===== src/rtl/alu_ctrl_pkg.sv =====
// Shared opcode encodings, FSM state type and address-width helper for the ALU controller.
package alu_ctrl_pkg;

  typedef enum logic [1:0] {
    OP_ALU0  = 2'b00,
    OP_ALU1  = 2'b01,
    OP_LOADI = 2'b10,
    OP_NOP   = 2'b11
  } op_e;

  typedef enum logic [1:0] {
    ST_IDLE    = 2'b00,
    ST_ISSUE   = 2'b01,
    ST_CAPTURE = 2'b10
  } state_e;

  // A one-entry register file still needs a one-bit address.
  function automatic int addr_w(input int n);
    return (n > 1) ? $clog2(n) : 1;
  endfunction

endpackage


===== src/rtl/alu_ctrl_if.sv =====
// Instruction, ALU and debug bus of the ALU controller.
// ALU_CTRL_ZERO_FLAG_EN adds the registered zero flag signal.
interface alu_ctrl_if
  import alu_ctrl_pkg::*;
#(
  parameter int DATA_W = 8,
  parameter int NREG   = 4
);
  localparam int AW = addr_w(NREG);

  logic              instr_valid;
  logic              instr_ready;
  logic [1:0]        op;
  logic [AW-1:0]     rd;
  logic [AW-1:0]     ra;
  logic [AW-1:0]     rb;
  logic [DATA_W-1:0] imm;
  logic [DATA_W-1:0] x;
  logic [DATA_W-1:0] y;
  logic              sel;
  logic [DATA_W-1:0] data_out;
  logic              cnext;
  logic              done;
  logic              carry;
  logic [AW-1:0]     dbg_addr;
  logic [DATA_W-1:0] dbg_data;
`ifdef ALU_CTRL_ZERO_FLAG_EN
  logic              zero;
`endif

  modport master (
    output instr_valid, op, rd, ra, rb, imm, data_out, cnext, dbg_addr,
    input  instr_ready, x, y, sel, done, carry, dbg_data
`ifdef ALU_CTRL_ZERO_FLAG_EN
    , input zero
`endif
  );

  modport slave (
    input  instr_valid, op, rd, ra, rb, imm, data_out, cnext, dbg_addr,
    output instr_ready, x, y, sel, done, carry, dbg_data
`ifdef ALU_CTRL_ZERO_FLAG_EN
    , output zero
`endif
  );

endinterface


===== src/rtl/alu_ctrl_regfile.sv =====
// NREG x DATA_W register file: two operand read ports, one debug read port,
// one synchronous write port, asynchronous clear.
module alu_ctrl_regfile #(
  parameter int DATA_W = 8,
  parameter int NREG   = 4,
  parameter int AW     = 2
) (
  input  logic              clk,
  input  logic              rst_n,
  input  logic              we,
  input  logic [AW-1:0]     waddr,
  input  logic [DATA_W-1:0] wdata,
  input  logic [AW-1:0]     ra,
  input  logic [AW-1:0]     rb,
  input  logic [AW-1:0]     dbg_addr,
  output logic [DATA_W-1:0] rdata_a,
  output logic [DATA_W-1:0] rdata_b,
  output logic [DATA_W-1:0] dbg_data
);

  logic [DATA_W-1:0] mem [NREG];

  always_ff @(posedge clk or negedge rst_n) begin
    if (!rst_n) begin
      for (int i = 0; i < NREG; i++) mem[i] <= '0;
    end else if (we) begin
      mem[waddr] <= wdata;
    end
  end

  assign rdata_a  = mem[ra];
  assign rdata_b  = mem[rb];
  assign dbg_data = mem[dbg_addr];

endmodule


===== src/rtl/alu_ctrl.sv =====
// Three-state controller feeding an external combinational ALU from a small register file.
// ALU_CTRL_ZERO_FLAG_EN enables the registered zero flag.
module alu_ctrl
  import alu_ctrl_pkg::*;
#(
  parameter int DATA_W = 8,
  parameter int NREG   = 4
) (
  input  logic       clk,
  input  logic       rst_n,
  alu_ctrl_if.slave  bus
);

  localparam int AW = addr_w(NREG);

  state_e            state, state_nx;
  logic              ready, accept, is_alu, done_nx;
  logic              rf_we;
  logic [AW-1:0]     rf_waddr, rd_q;
  logic [DATA_W-1:0] rf_wdata, src_a, src_b;
  logic [DATA_W-1:0] x_q, y_q;
  logic              sel_q, carry_q, done_q;

  alu_ctrl_regfile #(
    .DATA_W (DATA_W),
    .NREG   (NREG),
    .AW     (AW)
  ) u_regfile (
    .clk      (clk),
    .rst_n    (rst_n),
    .we       (rf_we),
    .waddr    (rf_waddr),
    .wdata    (rf_wdata),
    .ra       (bus.ra),
    .rb       (bus.rb),
    .dbg_addr (bus.dbg_addr),
    .rdata_a  (src_a),
    .rdata_b  (src_b),
    .dbg_data (bus.dbg_data)
  );

  always_ff @(posedge clk or negedge rst_n) begin
    if (!rst_n) state <= ST_IDLE;
    else        state <= state_nx;
  end

  always_comb begin
    state_nx = state;
    ready    = 1'b0;
    accept   = 1'b0;
    is_alu   = 1'b0;
    done_nx  = 1'b0;
    rf_we    = 1'b0;
    rf_waddr = rd_q;
    rf_wdata = bus.data_out;
    case (state)
      ST_IDLE: begin
        ready  = 1'b1;
        accept = bus.instr_valid;
        if (accept) begin
          case (bus.op)
            OP_ALU0, OP_ALU1: begin
              is_alu   = 1'b1;
              state_nx = ST_ISSUE;
            end
            OP_LOADI: begin
              rf_we    = 1'b1;
              rf_waddr = bus.rd;
              rf_wdata = bus.imm;
              done_nx  = 1'b1;
            end
            default: done_nx = 1'b1;
          endcase
        end
      end
      ST_ISSUE: state_nx = ST_CAPTURE;
      ST_CAPTURE: begin
        rf_we    = 1'b1;
        done_nx  = 1'b1;
        state_nx = ST_IDLE;
      end
      default: state_nx = ST_IDLE;
    endcase
  end

  // Operands and destination are latched only at an accepted ALU instruction and
  // then held, so LOADI/NOP never disturb what the ALU was last given.
  always_ff @(posedge clk or negedge rst_n) begin
    if (!rst_n) begin
      x_q     <= '0;
      y_q     <= '0;
      sel_q   <= 1'b0;
      rd_q    <= '0;
      carry_q <= 1'b0;
      done_q  <= 1'b0;
    end else begin
      done_q <= done_nx;
      if (is_alu) begin
        x_q   <= src_a;
        y_q   <= src_b;
        sel_q <= bus.op[0];
        rd_q  <= bus.rd;
      end
      if (state == ST_CAPTURE) carry_q <= bus.cnext;
    end
  end

`ifdef ALU_CTRL_ZERO_FLAG_EN
  logic zero_q;

  always_ff @(posedge clk or negedge rst_n) begin
    if (!rst_n)                                   zero_q <= 1'b0;
    else if (state == ST_CAPTURE)                 zero_q <= (bus.data_out == '0);
    else if (accept && (bus.op == 2'(OP_LOADI)))  zero_q <= (bus.imm == '0);
  end

  assign bus.zero = zero_q;
`endif

  assign bus.instr_ready = ready;
  assign bus.x           = x_q;
  assign bus.y           = y_q;
  assign bus.sel         = sel_q;
  assign bus.carry       = carry_q;
  assign bus.done        = done_q;

endmodule


===== src/flat_wrapper.sv =====
// flat-port wrapper written by rule: the top's interface ports become plain ports
module alu_ctrl_flat import alu_ctrl_pkg::*;
#(
  parameter int DATA_W = 8,
  parameter int NREG   = 4
)
  (clk, rst_n, bus_instr_valid, bus_op, bus_rd, bus_ra, bus_rb, bus_imm, bus_data_out, bus_cnext, bus_dbg_addr, bus_instr_ready, bus_x, bus_y, bus_sel, bus_done, bus_carry, bus_dbg_data);
  alu_ctrl_if #(.DATA_W(DATA_W), .NREG(NREG)) bus_i ();
  input  logic clk;
  input  logic rst_n;
  input wire logic [$bits(bus_i.instr_valid)-1:0] bus_instr_valid;
  input wire logic [$bits(bus_i.op)-1:0] bus_op;
  input wire logic [$bits(bus_i.rd)-1:0] bus_rd;
  input wire logic [$bits(bus_i.ra)-1:0] bus_ra;
  input wire logic [$bits(bus_i.rb)-1:0] bus_rb;
  input wire logic [$bits(bus_i.imm)-1:0] bus_imm;
  input wire logic [$bits(bus_i.data_out)-1:0] bus_data_out;
  input wire logic [$bits(bus_i.cnext)-1:0] bus_cnext;
  input wire logic [$bits(bus_i.dbg_addr)-1:0] bus_dbg_addr;
  output wire logic [$bits(bus_i.instr_ready)-1:0] bus_instr_ready;
  output wire logic [$bits(bus_i.x)-1:0] bus_x;
  output wire logic [$bits(bus_i.y)-1:0] bus_y;
  output wire logic [$bits(bus_i.sel)-1:0] bus_sel;
  output wire logic [$bits(bus_i.done)-1:0] bus_done;
  output wire logic [$bits(bus_i.carry)-1:0] bus_carry;
  output wire logic [$bits(bus_i.dbg_data)-1:0] bus_dbg_data;
  assign bus_i.instr_valid = bus_instr_valid;
  assign bus_i.op = bus_op;
  assign bus_i.rd = bus_rd;
  assign bus_i.ra = bus_ra;
  assign bus_i.rb = bus_rb;
  assign bus_i.imm = bus_imm;
  assign bus_i.data_out = bus_data_out;
  assign bus_i.cnext = bus_cnext;
  assign bus_i.dbg_addr = bus_dbg_addr;
  assign bus_instr_ready = bus_i.instr_ready;
  assign bus_x = bus_i.x;
  assign bus_y = bus_i.y;
  assign bus_sel = bus_i.sel;
  assign bus_done = bus_i.done;
  assign bus_carry = bus_i.carry;
  assign bus_dbg_data = bus_i.dbg_data;
  alu_ctrl #(.DATA_W(DATA_W), .NREG(NREG)) u_core (.clk(clk), .rst_n(rst_n), .bus(bus_i));
endmodule

===== config.mk =====
export PLATFORM = asap7
export DESIGN_NAME = alu_ctrl_flat
export DESIGN_NICKNAME = d
export VERILOG_FILES = /design/src/rtl/alu_ctrl_pkg.sv /design/src/rtl/alu_ctrl_if.sv /design/src/rtl/alu_ctrl_regfile.sv /design/src/rtl/alu_ctrl.sv /design/src/flat_wrapper.sv
export SDC_FILE = /design/constraint.sdc
export NUM_CORES = 1
export LEC_CHECK = 0
export ABC_AREA = 1
export BUFFER_PORTS_ARGS = -buffer_cell BUFx4_ASAP7_75t_R
export CAP_MARGIN = 20
export CORE_MARGIN = 1.2
export CORE_UTILIZATION = 45
export CORNER = BC
export CTS_CLUSTER_DIAMETER = 5
export CTS_CLUSTER_SIZE = 20
export DETAILED_ROUTE_END_ITERATION = 8
export GPL_ROUTABILITY_DRIVEN = 1
export PLACE_DENSITY = 0.71
export SYNTH_ARGS = -nofsm -noshare
export SYNTH_HDL_FRONTEND = slang
export SYNTH_SLANG_ARGS = --single-unit
export TNS_END_PERCENT = 1

===== constraint.sdc =====
# times in ps, capacitances in fF
create_clock -name clk -period 260 [get_ports clk]
set_input_delay 52 -clock clk [delete_from_list [all_inputs] [get_ports clk]]
set_output_delay 52 -clock clk [all_outputs]
set_load 0.5 [all_outputs]

==> flow_metrics.tcl, run 1 <==
set metrics [dict create \
    synth_ff_type "DFFASRHQNx1" \
    seq_area_um2 20.85 \
    synth-seq-cells 55 \
    overflow 0 \
    drive_gt1_share_pct 28.65 \
    num_antenna_cells 0 \
    core_um2 126.1 \
    num_rows 41 \
    setup_tns_ps 0 \
    r2r-start "u_core.state[0]$_DFFE_PN0P_" \
    vias 4114 \
    relSlewSlack_pct 59.15 \
    fillers 721 \
    cts_hold_buf 0 \
    clockRootBuffer "BUFx4" \
    avgSynthCellArea_um2 0.1325 \
    wirelength_mm 1.153 \
    die_y_um 13.85 \
    first_pass_iters 4 \
    wl_per_cell_um 1.851 \
    async_flop_share_pct 100.0 \
    dpl.cell_count 617 \
    first_global_vias 3894 \
    ctsResizeCount 0 \
    synth.distinct_cells 18 \
    min_period_ps 233.9 \
    yosysTopAreaCell "DFFASRHQNx1" \
    postCtsSetupBuffers 0 \
    drc 0 \
    maxCapViolations 0 \
    avgViaCountPerCell 6.604 \
    p_leak_nw 33.81 \
    multi_input_area_um2 32.56 \
    final_hold_viol_count 0 \
    grt.busiest_layer "M2" \
    grt_pass1_wl_mm 1.896 \
    grt_max_degree 56 \
    die_area_um2 191.8 \
    gp_congestion 0.5827 \
    cts_made_buffers 5 \
    dr.first_iter.drc_count 69 \
    clock_latency_ps 45 \
    hold_path_class "in2async" \
    synthCells 445 \
    r2r-end "u_core.u_regfile.mem[29]$_DFFE_PN0P_" \
    crit_arrival_ps 265 \
    required_ps 291 \
    hold_slack_ps 14.30 \
    grt_use_m4_pct 1.614 \
    syn_to_final_growth_pct 16.49 \
    pwr_density_cell_nw_per_um2 20620 \
    grt.total_usage_pct 7.501 \
    reg2regPathDepth 8 \
    io_pins 58 \
    detail-route-antenna-nets 0 \
    fin_ws_ps 26.07 \
    yosysMostFrequentCell "OAI21x1" \
    synth_area_um2 58.98 \
    clk_path_buf_depth 2 \
    synth_seq_area_share_pct 35.35 \
    stdcell_area_um2 68.70 \
    maxSlewViolCount 0 \
    m2_usage_pct 17.18 \
    ir_drop_v 0.004795 \
    crit_start "u_core.state[0]$_DFFE_PN0P_" \
    ys_top_cells_by_area "DFFASRHQNx1 35%, OAI21x1 14%, NAND3x1 12%, OA21x2 11%, NAND2x1 7.1%" \
    dp_hpwl_um 884 \
    clock_skew_ps 2.824 \
    fmax_mhz 4275 \
    h-tree-depth 2 \
    die_x_um 13.85 \
    end_kind "flip-flop" \
    ys.warnings.count 1 \
    clk_pin_slew_ps 21 \
    dpl_cell_area_um2 68.12 \
    worst_pin_slew_ps 130.7 \
    final_util_pct 54.47 \
    total_power_mw 1.417 \
    yosys-top-cells-count "69 x OAI21x1, 65 x INVx1, 64 x OA21x2" \
    setup_violations 0 \
    start_util_pct 46.76 \
    synth_top_area_share_pct 35.35 \
    grt_setup_unrepaired "no" \
    status "complete, no violations" \
    cts_tree "built" \
    post-place-ws_ps 29.44 \
    post-route-period-util_pct 89.97 \
    portBuffers 57 \
    startpoint_type "flip-flop" \
    clock_sinks 55 \
    regToRegSetupSlack_ps 26 \
    crit_fanout 32 \
    layoutNonFillerInstCount 623 \
    finalNetCount 572 \
    grt.m3_usage_pct 15.63 \
    path_class "reg2reg" \
]
how the worst max path moves through the flow:
stage	to	slack (ps)	cells after the start
floorplan	u_core.u_regfile.mem[20]$_DFFE_PN0P_	45	9
global placement	bus_dbg_data[2]	33	6
detailed placement	u_core.u_regfile.mem[29]$_DFFE_PN0P_	29	9
CTS	bus_dbg_data[1]	32	6
global route	u_core.u_regfile.mem[28]$_DFFE_PN0P_	22	8
finish	u_core.u_regfile.mem[29]$_DFFE_PN0P_	26	8
cell type report:
type	instances	share of cell area [%]
well taps	82	3.480
clock buffers	6	0.8489
flip-flops and latches	55	30.35
inverters	66	4.223
tie cells	55	3.502
repair buffers	68	10.21
multi-input cells	291	47.39
worst max-delay path, cell delays in order (launching register included):
cell         delay (ps)
DFFASRHQNx1          60
NAND2x2              15
NOR2x2               23
NAND2x2              19
INVx1                13
OAI21x1              12
BUFx6f               28
OAI21x1              17
NAND2x2              12
cell families after synthesis:
family	after synthesis	synth area share [%]
AO/OA/AOI/OAI	176	31.45
AND/OR/NAND/NOR	115	23.76
other	1	0.07417
buffers and inverters	98	9.370
flip-flops	55	35.35
state kept, by name, indices dropped and copies added, names as in the netlist:
signal,count
u_core.bus.y,8
u_core.rd_q,2
u_core.bus.done,1
u_core.bus.sel,1
u_core.bus.x,8
u_core.u_regfile.mem,32
u_core.state,2
u_core.bus.carry,1
report_power, final:
group          leakage, nW  switching [mW]  internal [mW]  total (mW)
Combinational         27.2           0.401          0.322       0.723
Sequential            6.14          0.0815          0.465       0.546
Clock                0.424          0.0953         0.0517       0.147
layout by cell type, fill, tap and decap left out:
| master | count |
|---|---|
| BUFx3 | 7 |
| NOR2x1 | 6 |
| AO21x1 | 36 |
| AND3x1 | 2 |
| INVx1 | 65 |
| NAND3x1 | 43 |
| INVx2 | 1 |
| OAI21x1 | 69 |
| TIEHIx1 | 55 |
| BUFx4 | 62 |
| BUFx6f | 4 |
| NOR2x2 | 1 |
| BUFx2 | 1 |
| NAND2x1 | 48 |
| AOI21x1 | 7 |
| AND2x2 | 2 |
| OA21x2 | 64 |
| NAND2x2 | 13 |
| DFFASRHQNx1 | 55 |
layer usage:
layer / wire length (um) / share of wire (%)
M4: 84 / 7.3
M5: 31 / 2.7
M3: 586 / 51
M6: 0 / 0
M7: 0 / 0
M2: 451 / 39
Power figures use the tool's default switching activity.
==> inputs of run 2 (changes only) <==
--- a/config.mk
+++ b/config.mk
@@ -15,7 +15,7 @@
 export CTS_CLUSTER_SIZE = 20
 export DETAILED_ROUTE_END_ITERATION = 8
 export GPL_ROUTABILITY_DRIVEN = 1
-export PLACE_DENSITY = 0.71
+export PLACE_DENSITY = 0.74
 export SYNTH_ARGS = -nofsm -noshare
 export SYNTH_HDL_FRONTEND = slang
 export SYNTH_SLANG_ARGS = --single-unit
==> constraint.sdc (replaced) <==
# times in ps, capacitances in fF
create_clock -name clk -period 200 [get_ports clk]
set_input_delay 40 -clock clk [delete_from_list [all_inputs] [get_ports clk]]
set_output_delay 40 -clock clk [all_outputs]
set_load 0.5 [all_outputs]
==> flow_metrics.tcl, run 2 (synthesis gave the netlist of run 1 again) <==
set metrics [dict create \
    startpoint_type "flip-flop" \
    dr.first_iter.drc_count 85 \
    io_pins 58 \
    clk_pin_slew_ps 24 \
    clk_path_buf_depth 2 \
    vias 4254 \
    clock_sinks 55 \
    fmax_mhz 5003 \
    final_cell_mix "69 x OAI21x1, 64 x INVx1, 64 x OA21x2" \
    grt_max_degree 56 \
    end_kind "flip-flop" \
    post-place-ws_ps 2.860 \
    ir_drop_v 0.006023 \
    p_int_mw 1.125 \
    first_pass_iters 4 \
    min_period_ps 199.9 \
    h-tree-depth 2 \
    start_util_pct 46.76 \
    syn_to_final_growth_pct 21.68 \
    dp_hpwl_um 966.5 \
    clock_skew_ps 4.876 \
    clockRootBuffer "BUFx4" \
    grt_pass1_wl_mm 2.021 \
    wirelength_mm 1.208 \
    overflow 0 \
    num_antenna_cells 0 \
    crit_fanout 9 \
    wl_per_cell_um 1.861 \
    cts_tree "built" \
    maxSlewViolCount 0 \
    crit_arrival_ps 231 \
    required_ps 232 \
    die_y_um 13.85 \
    pwr_density_cell_nw_per_um2 26500 \
    relSlewSlack_pct 66.54 \
    power.net_switching_mw 0.7767 \
    reg2regPathDepth 9 \
    worst_pin_slew_ps 107.1 \
    p_comb_share_pct 51.8 \
    gp_congestion 0.5604 \
    drc 0 \
    die_area_um2 191.8 \
    grt.total_usage_pct 7.978 \
    layout_commonest_cell "OAI21x1" \
    setup_violations 0 \
    fin_ws_ps 0.1164 \
    swShare_pct 40.85 \
    core_um2 126.1 \
    maxCapViolations 0 \
    clock_latency_ps 47 \
    drive_gt1_share_pct 32.45 \
    setup_tns_ps 0 \
    path_cells "BUFx3, INVx1, AND2x2, AOI21x1, BUFx3, AOI21x1, BUFx6f, NAND3x1, NAND2x2" \
    path_class "reg2reg" \
    top_register "u_core.u_regfile.mem" \
    final_hold_viol_count 0 \
    largest_reg_flops 32 \
    portBuffers 57 \
    p_leak_nw 36.94 \
    clkPwrFrac_pct 11.0 \
    grt_setup_unrepaired "yes" \
    die_x_um 13.85 \
    num_rows 41 \
    post-route-period-util_pct 99.94 \
    hold_slack_ps 3.539 \
    pwr-share-seq_pct 37.3 \
    cts_hold_buf 0 \
    finalNetCount 596 \
    detail-route-antenna-nets 0 \
    cts_made_buffers 5 \
    first_global_vias 4144 \
    hold_path_class "in2async" \
    avgViaCountPerCell 6.555 \
    crit_path_top_delay_cell "DFFASRHQNx1" \
    crit_path_max_incr_delay_ps 52 \
    status "complete, no violations" \
]
-- run 2: final timing paths --
kind | from | to | slack (ps)
setup reg to reg | u_core.state[1]$_DFFE_PN0P_ | u_core.u_regfile.mem[30]$_DFFE_PN0P_ | 0.1
min in group clk | bus_rd[0] | u_core.rd_q[0]$_DFFE_PN0P_ | 12
hold reg to reg | u_core.bus.x[4]$_DFFE_PN0P_ | u_core.bus.x[4]$_DFFE_PN0P_ | 38
max in group asynchronous | rst_n | u_core.bus.x[6]$_DFFE_PN0P_ | 162
setup / recovery | u_core.state[1]$_DFFE_PN0P_ | u_core.u_regfile.mem[30]$_DFFE_PN0P_ | 0.1
hold / removal | rst_n | u_core.bus.sel$_DFFE_PN0P_ | 4
-- run 2: repair_timing --
action | CTS | global route
endpoints found under the setup margin | 0 | 26
setup buffers | 0 | 2
resized for setup | 0 | 6
-- run 2: final cells by class --
class / instances / area [um^2]
clock inverters: 2 / 0.1458
repair buffers: 92 / 9.798
flip-flops and latches: 55 / 20.85
fillers: 652 / 54.37
clock buffers: 6 / 0.5832
tie cells: 55 / 2.406
multi-input cells: 291 / 32.67
inverters: 66 / 2.916
well taps: 82 / 2.391
-- run 2: critical path, delay by kind of cell (launching register included) --
family	cells	cell delay (ps)
buffers and inverters	4	65
AOI/OAI and AO/OA	2	23
DFF	1	52
and+or+nand+nor	3	40
-- run 2: power by group through the flow --
stage / clock network [mW] / registers [mW] / logic [mW]
after detailed placement: 0 / 0.723 / 0.978
after CTS: 0.208 / 0.710 / 0.979
after floorplan: 0 / 0.711 / 0.734
after global placement: 0 / 0.718 / 0.961
final: 0.208 / 0.709 / 0.984
after global routing: 0.221 / 0.720 / 1.04
-- run 2: layer usage --
layer  vias to the layer above  global-route usage (%)  wire (um)
M7                           -                       0          0
M6                           0                       0          0
M5                           0                   1.984         33
M4                          32                   1.716         97
M3                         201                   17.39        636
M2                        2378                   17.55        442
M1                        1643                       -          -
-- run 2: through the flow --
stage / util [%] / total power, mW / cell area [um^2] / instances
CTS: 56.50 / 1.897 / 71.27 / 646
global route: 56.90 / 1.976 / 71.76 / 649
detailed placement: 55.92 / 1.701 / 70.54 / 638
floorplan: - / 1.445 / 61.34 / 499
finish: 56.90 / 1.901 / 71.76 / 649
global placement: 55.92 / 1.680 / 70.54 / 638
==> inputs of run 3 (changes only) <==
--- a/config.mk
+++ b/config.mk
@@ -7,7 +7,7 @@
 export LEC_CHECK = 0
 export ABC_AREA = 1
 export BUFFER_PORTS_ARGS = -buffer_cell BUFx4_ASAP7_75t_R
-export CAP_MARGIN = 20
+export CAP_MARGIN = 10
 export CORE_MARGIN = 1.2
 export CORE_UTILIZATION = 45
 export CORNER = BC
@@ -15,8 +15,10 @@
 export CTS_CLUSTER_SIZE = 20
 export DETAILED_ROUTE_END_ITERATION = 8
 export GPL_ROUTABILITY_DRIVEN = 1
-export PLACE_DENSITY = 0.74
+export PLACE_DENSITY = 0.73
 export SYNTH_ARGS = -nofsm -noshare
 export SYNTH_HDL_FRONTEND = slang
+export SYNTH_HIERARCHICAL = 1
+export SYNTH_MINIMUM_KEEP_SIZE = 0
 export SYNTH_SLANG_ARGS = --single-unit
 export TNS_END_PERCENT = 1
==> flow_metrics.tcl, run 3 <==
set metrics [dict create \
    crit_path_max_incr_delay_ps 58 \
    wirelength_mm 1.271 \
    synth_area_um2 64.79 \
    end_kind "primary output" \
    ys.warnings.count 34 \
    synth_seq_area_share_pct 32.18 \
    cts_made_buffers 5 \
    layout_commonest_cell "OAI21x1" \
    wl_m4_um 109 \
    grt_setup_unrepaired "yes" \
    first_global_vias 4304 \
    core_um2 138.6 \
    overflow 0 \
    hold_slack_ps 2.778 \
    num_antenna_cells 0 \
    avgSynthCellArea_um2 0.1266 \
    start_util_pct 46.76 \
    multi_input_area_um2 35.84 \
    p_leak_nw 38.15 \
    status "complete, no violations" \
    clock_sinks 55 \
    top_layer_used "M5" \
    maxSlewViolCount 0 \
    maxCapViolations 0 \
    ir_drop_v 0.008847 \
    wl_per_cell_um 1.727 \
    reg2regPathDepth 9 \
    largest_reg_flops 32 \
    path_class "reg2out" \
    first_pass_iters 4 \
    die_area_um2 207.3 \
    clk_path_buf_depth 2 \
    drive_gt1_share_pct 21.54 \
    grt_pass1_wl_mm 2.105 \
    synth-seq-cells 55 \
    yosysMostFrequentCell "OAI21x1" \
    seq_area_um2 20.85 \
    gp_congestion 0.5430 \
    post-route-period-util_pct 99.48 \
    clk_pin_slew_ps 24 \
    setup_violations 0 \
    total_power_mw 2.186 \
    hold_path_class "in2async" \
    clock_skew_ps 3.173 \
    crit_arrival_ps 159 \
    clockRootBuffer "BUFx4" \
    relSlewSlack_pct 55.63 \
    final_util_pct 56.32 \
    synth_top_area_share_pct 32.18 \
    h-tree-depth 2 \
    crit_path_top_delay_cell "DFFASRHQNx1" \
    fin_ws_ps 1.036 \
    path_cells "NOR2x1, NOR2x1, NOR2x1, BUFx4" \
    crit_top_cell "NOR2x1" \
    synthCells 512 \
    pwr_density_cell_nw_per_um2 28020 \
    vias 4422 \
    async_flop_share_pct 100.0 \
    grt.total_usage_pct 7.784 \
    dp_hpwl_um 998 \
    io_pins 58 \
    layoutNonFillerInstCount 736 \
    cts_tree "built" \
    dpl.cell_count 709 \
    fillers 769 \
    yosysTopAreaCell "DFFASRHQNx1" \
    portBuffers 57 \
    fmax_mhz 5026 \
    die_x_um 14.40 \
    dr.first_iter.drc_count 51 \
    startpoint_type "flip-flop" \
    final_cell_mix "126 x OAI21x1, 116 x NOR2x1, 84 x INVx1" \
    yosys-top-cells-count "126 x OAI21x1, 116 x NOR2x1, 84 x INVx1" \
    die_y_um 14.40 \
    synth.distinct_cells 20 \
    num_rows 43 \
    drc 0 \
    clock_latency_ps 47 \
    avgViaCountPerCell 6.008 \
    top_register "u_core/u_regfile/mem" \
    post-place-ws_ps -4.001 \
    detail-route-antenna-nets 0 \
    cts_hold_buf 0 \
    m2_length_um 503 \
    syn_to_final_growth_pct 20.43 \
    ys_top_cells_by_area "DFFASRHQNx1 32%, OAI21x1 23%, NOR2x1 16%, NAND3x1 6.4%, NAND2x1 6.3%" \
    crit_fanout 4 \
    final_hold_viol_count 0 \
    m3_length_um 624 \
    grt_max_degree 56 \
    worst_pin_slew_ps 142.0 \
    required_ps 160 \
    min_period_ps 199.0 \
    synth_ff_type "DFFASRHQNx1" \
    finalNetCount 679 \
]
run 3: cell types whose count changed after synthesis, sizes merged, moves of 17 or more:
| cell | before | now |
|---|---|---|
| AO21 | 36 | 1 |
| INV | 66 | 94 |
| OA21 | 64 | 0 |
| NOR2 | 7 | 124 |
| NAND3 | 43 | 26 |
| OAI21 | 69 | 126 |
run 3: worst max-delay path: cells and delay by family, from the launching register on:
kind                   cells  cell delay (ps)
buffers and inverters      1               19
flip-flops                 1               58
AND/OR/NAND/NOR            3               36
run 3: routing by layer:
layer	up-vias	GRT usage [%]
M1	1785	-
M2	2406	18.05
M3	200	15.69
M4	31	2.301
M5	0	1.791
M6	0	0
M7	-	0
run 3: report_power, final:
group | internal, mW | switching, mW | total (mW) | leakage (nW)
clock | 0.0767 | 0.158 | 0.235 | 0.672
sequential | 0.596 | 0.165 | 0.760 | 6.16
combinational | 0.523 | 0.668 | 1.19 | 31.3
total | 1.20 | 0.990 | 2.19 | 38.1
run 3: area by class of cell:
cell class / count / area share (%)
flip-flops and latches: 55 / 26.72
inverters: 94 / 5.699
clock inverters: 3 / 0.9903
well taps: 86 / 3.214
clock buffers: 5 / 0.6540
repair buffers: 104 / 13.71
multi-input cells: 334 / 45.93
tie cells: 55 / 3.083
run 3: path summary, 6_finish.rpt:
check / start / slack (ps) / endpoint
setup / recovery: u_core/u_regfile/mem[16]$_DFFE_PN0P_ / 1 / bus_dbg_data[0]
hold reg to reg: u_core/bus.carry$_DFFE_PN0P_ / 49 / u_core/bus.carry$_DFFE_PN0P_
max in group asynchronous: rst_n / 154 / u_core/u_regfile/mem[9]$_DFFE_PN0P_
hold / removal: rst_n / 3 / u_core/bus.x[5]$_DFFE_PN0P_
min in group clk: bus_rd[0] / 10 / u_core/rd_q[0]$_DFFE_PN0P_
setup reg to reg: u_core/state[0]$_DFFE_PN0P_ / 6 / u_core/u_regfile/mem[29]$_DFFE_PN0P_
run 3: timing repair:
| item | in CTS | in global routing |
|---|---|---|
| setup buffers | 14 | 5 |
| pin swaps | 12 | 5 |
| endpoints found under the setup margin | 8 | 8 |
| gates resized for setup | 0 | 1 |
run 3: cell families (layout without fill, tap and decap cells):
group	count (synthesis)	in the layout	share of synthesized area, %
AOI/OAI and AO/OA	127	127	22.82
and+or+nand+nor	207	207	32.40
other	2	55	0.1350
DFF	55	55	32.18
buffers and inverters	121	206	12.47
run 3: per-stage QoR:
stage               instance area [um^2]  TNS (ps)
CTS                                77.58   -0.7994
floorplan                          67.17    -344.7
global route                       78.03    -29.09
detailed placement                 75.07    -21.27
finish                             78.03         0
global placement                   75.07    -4.209
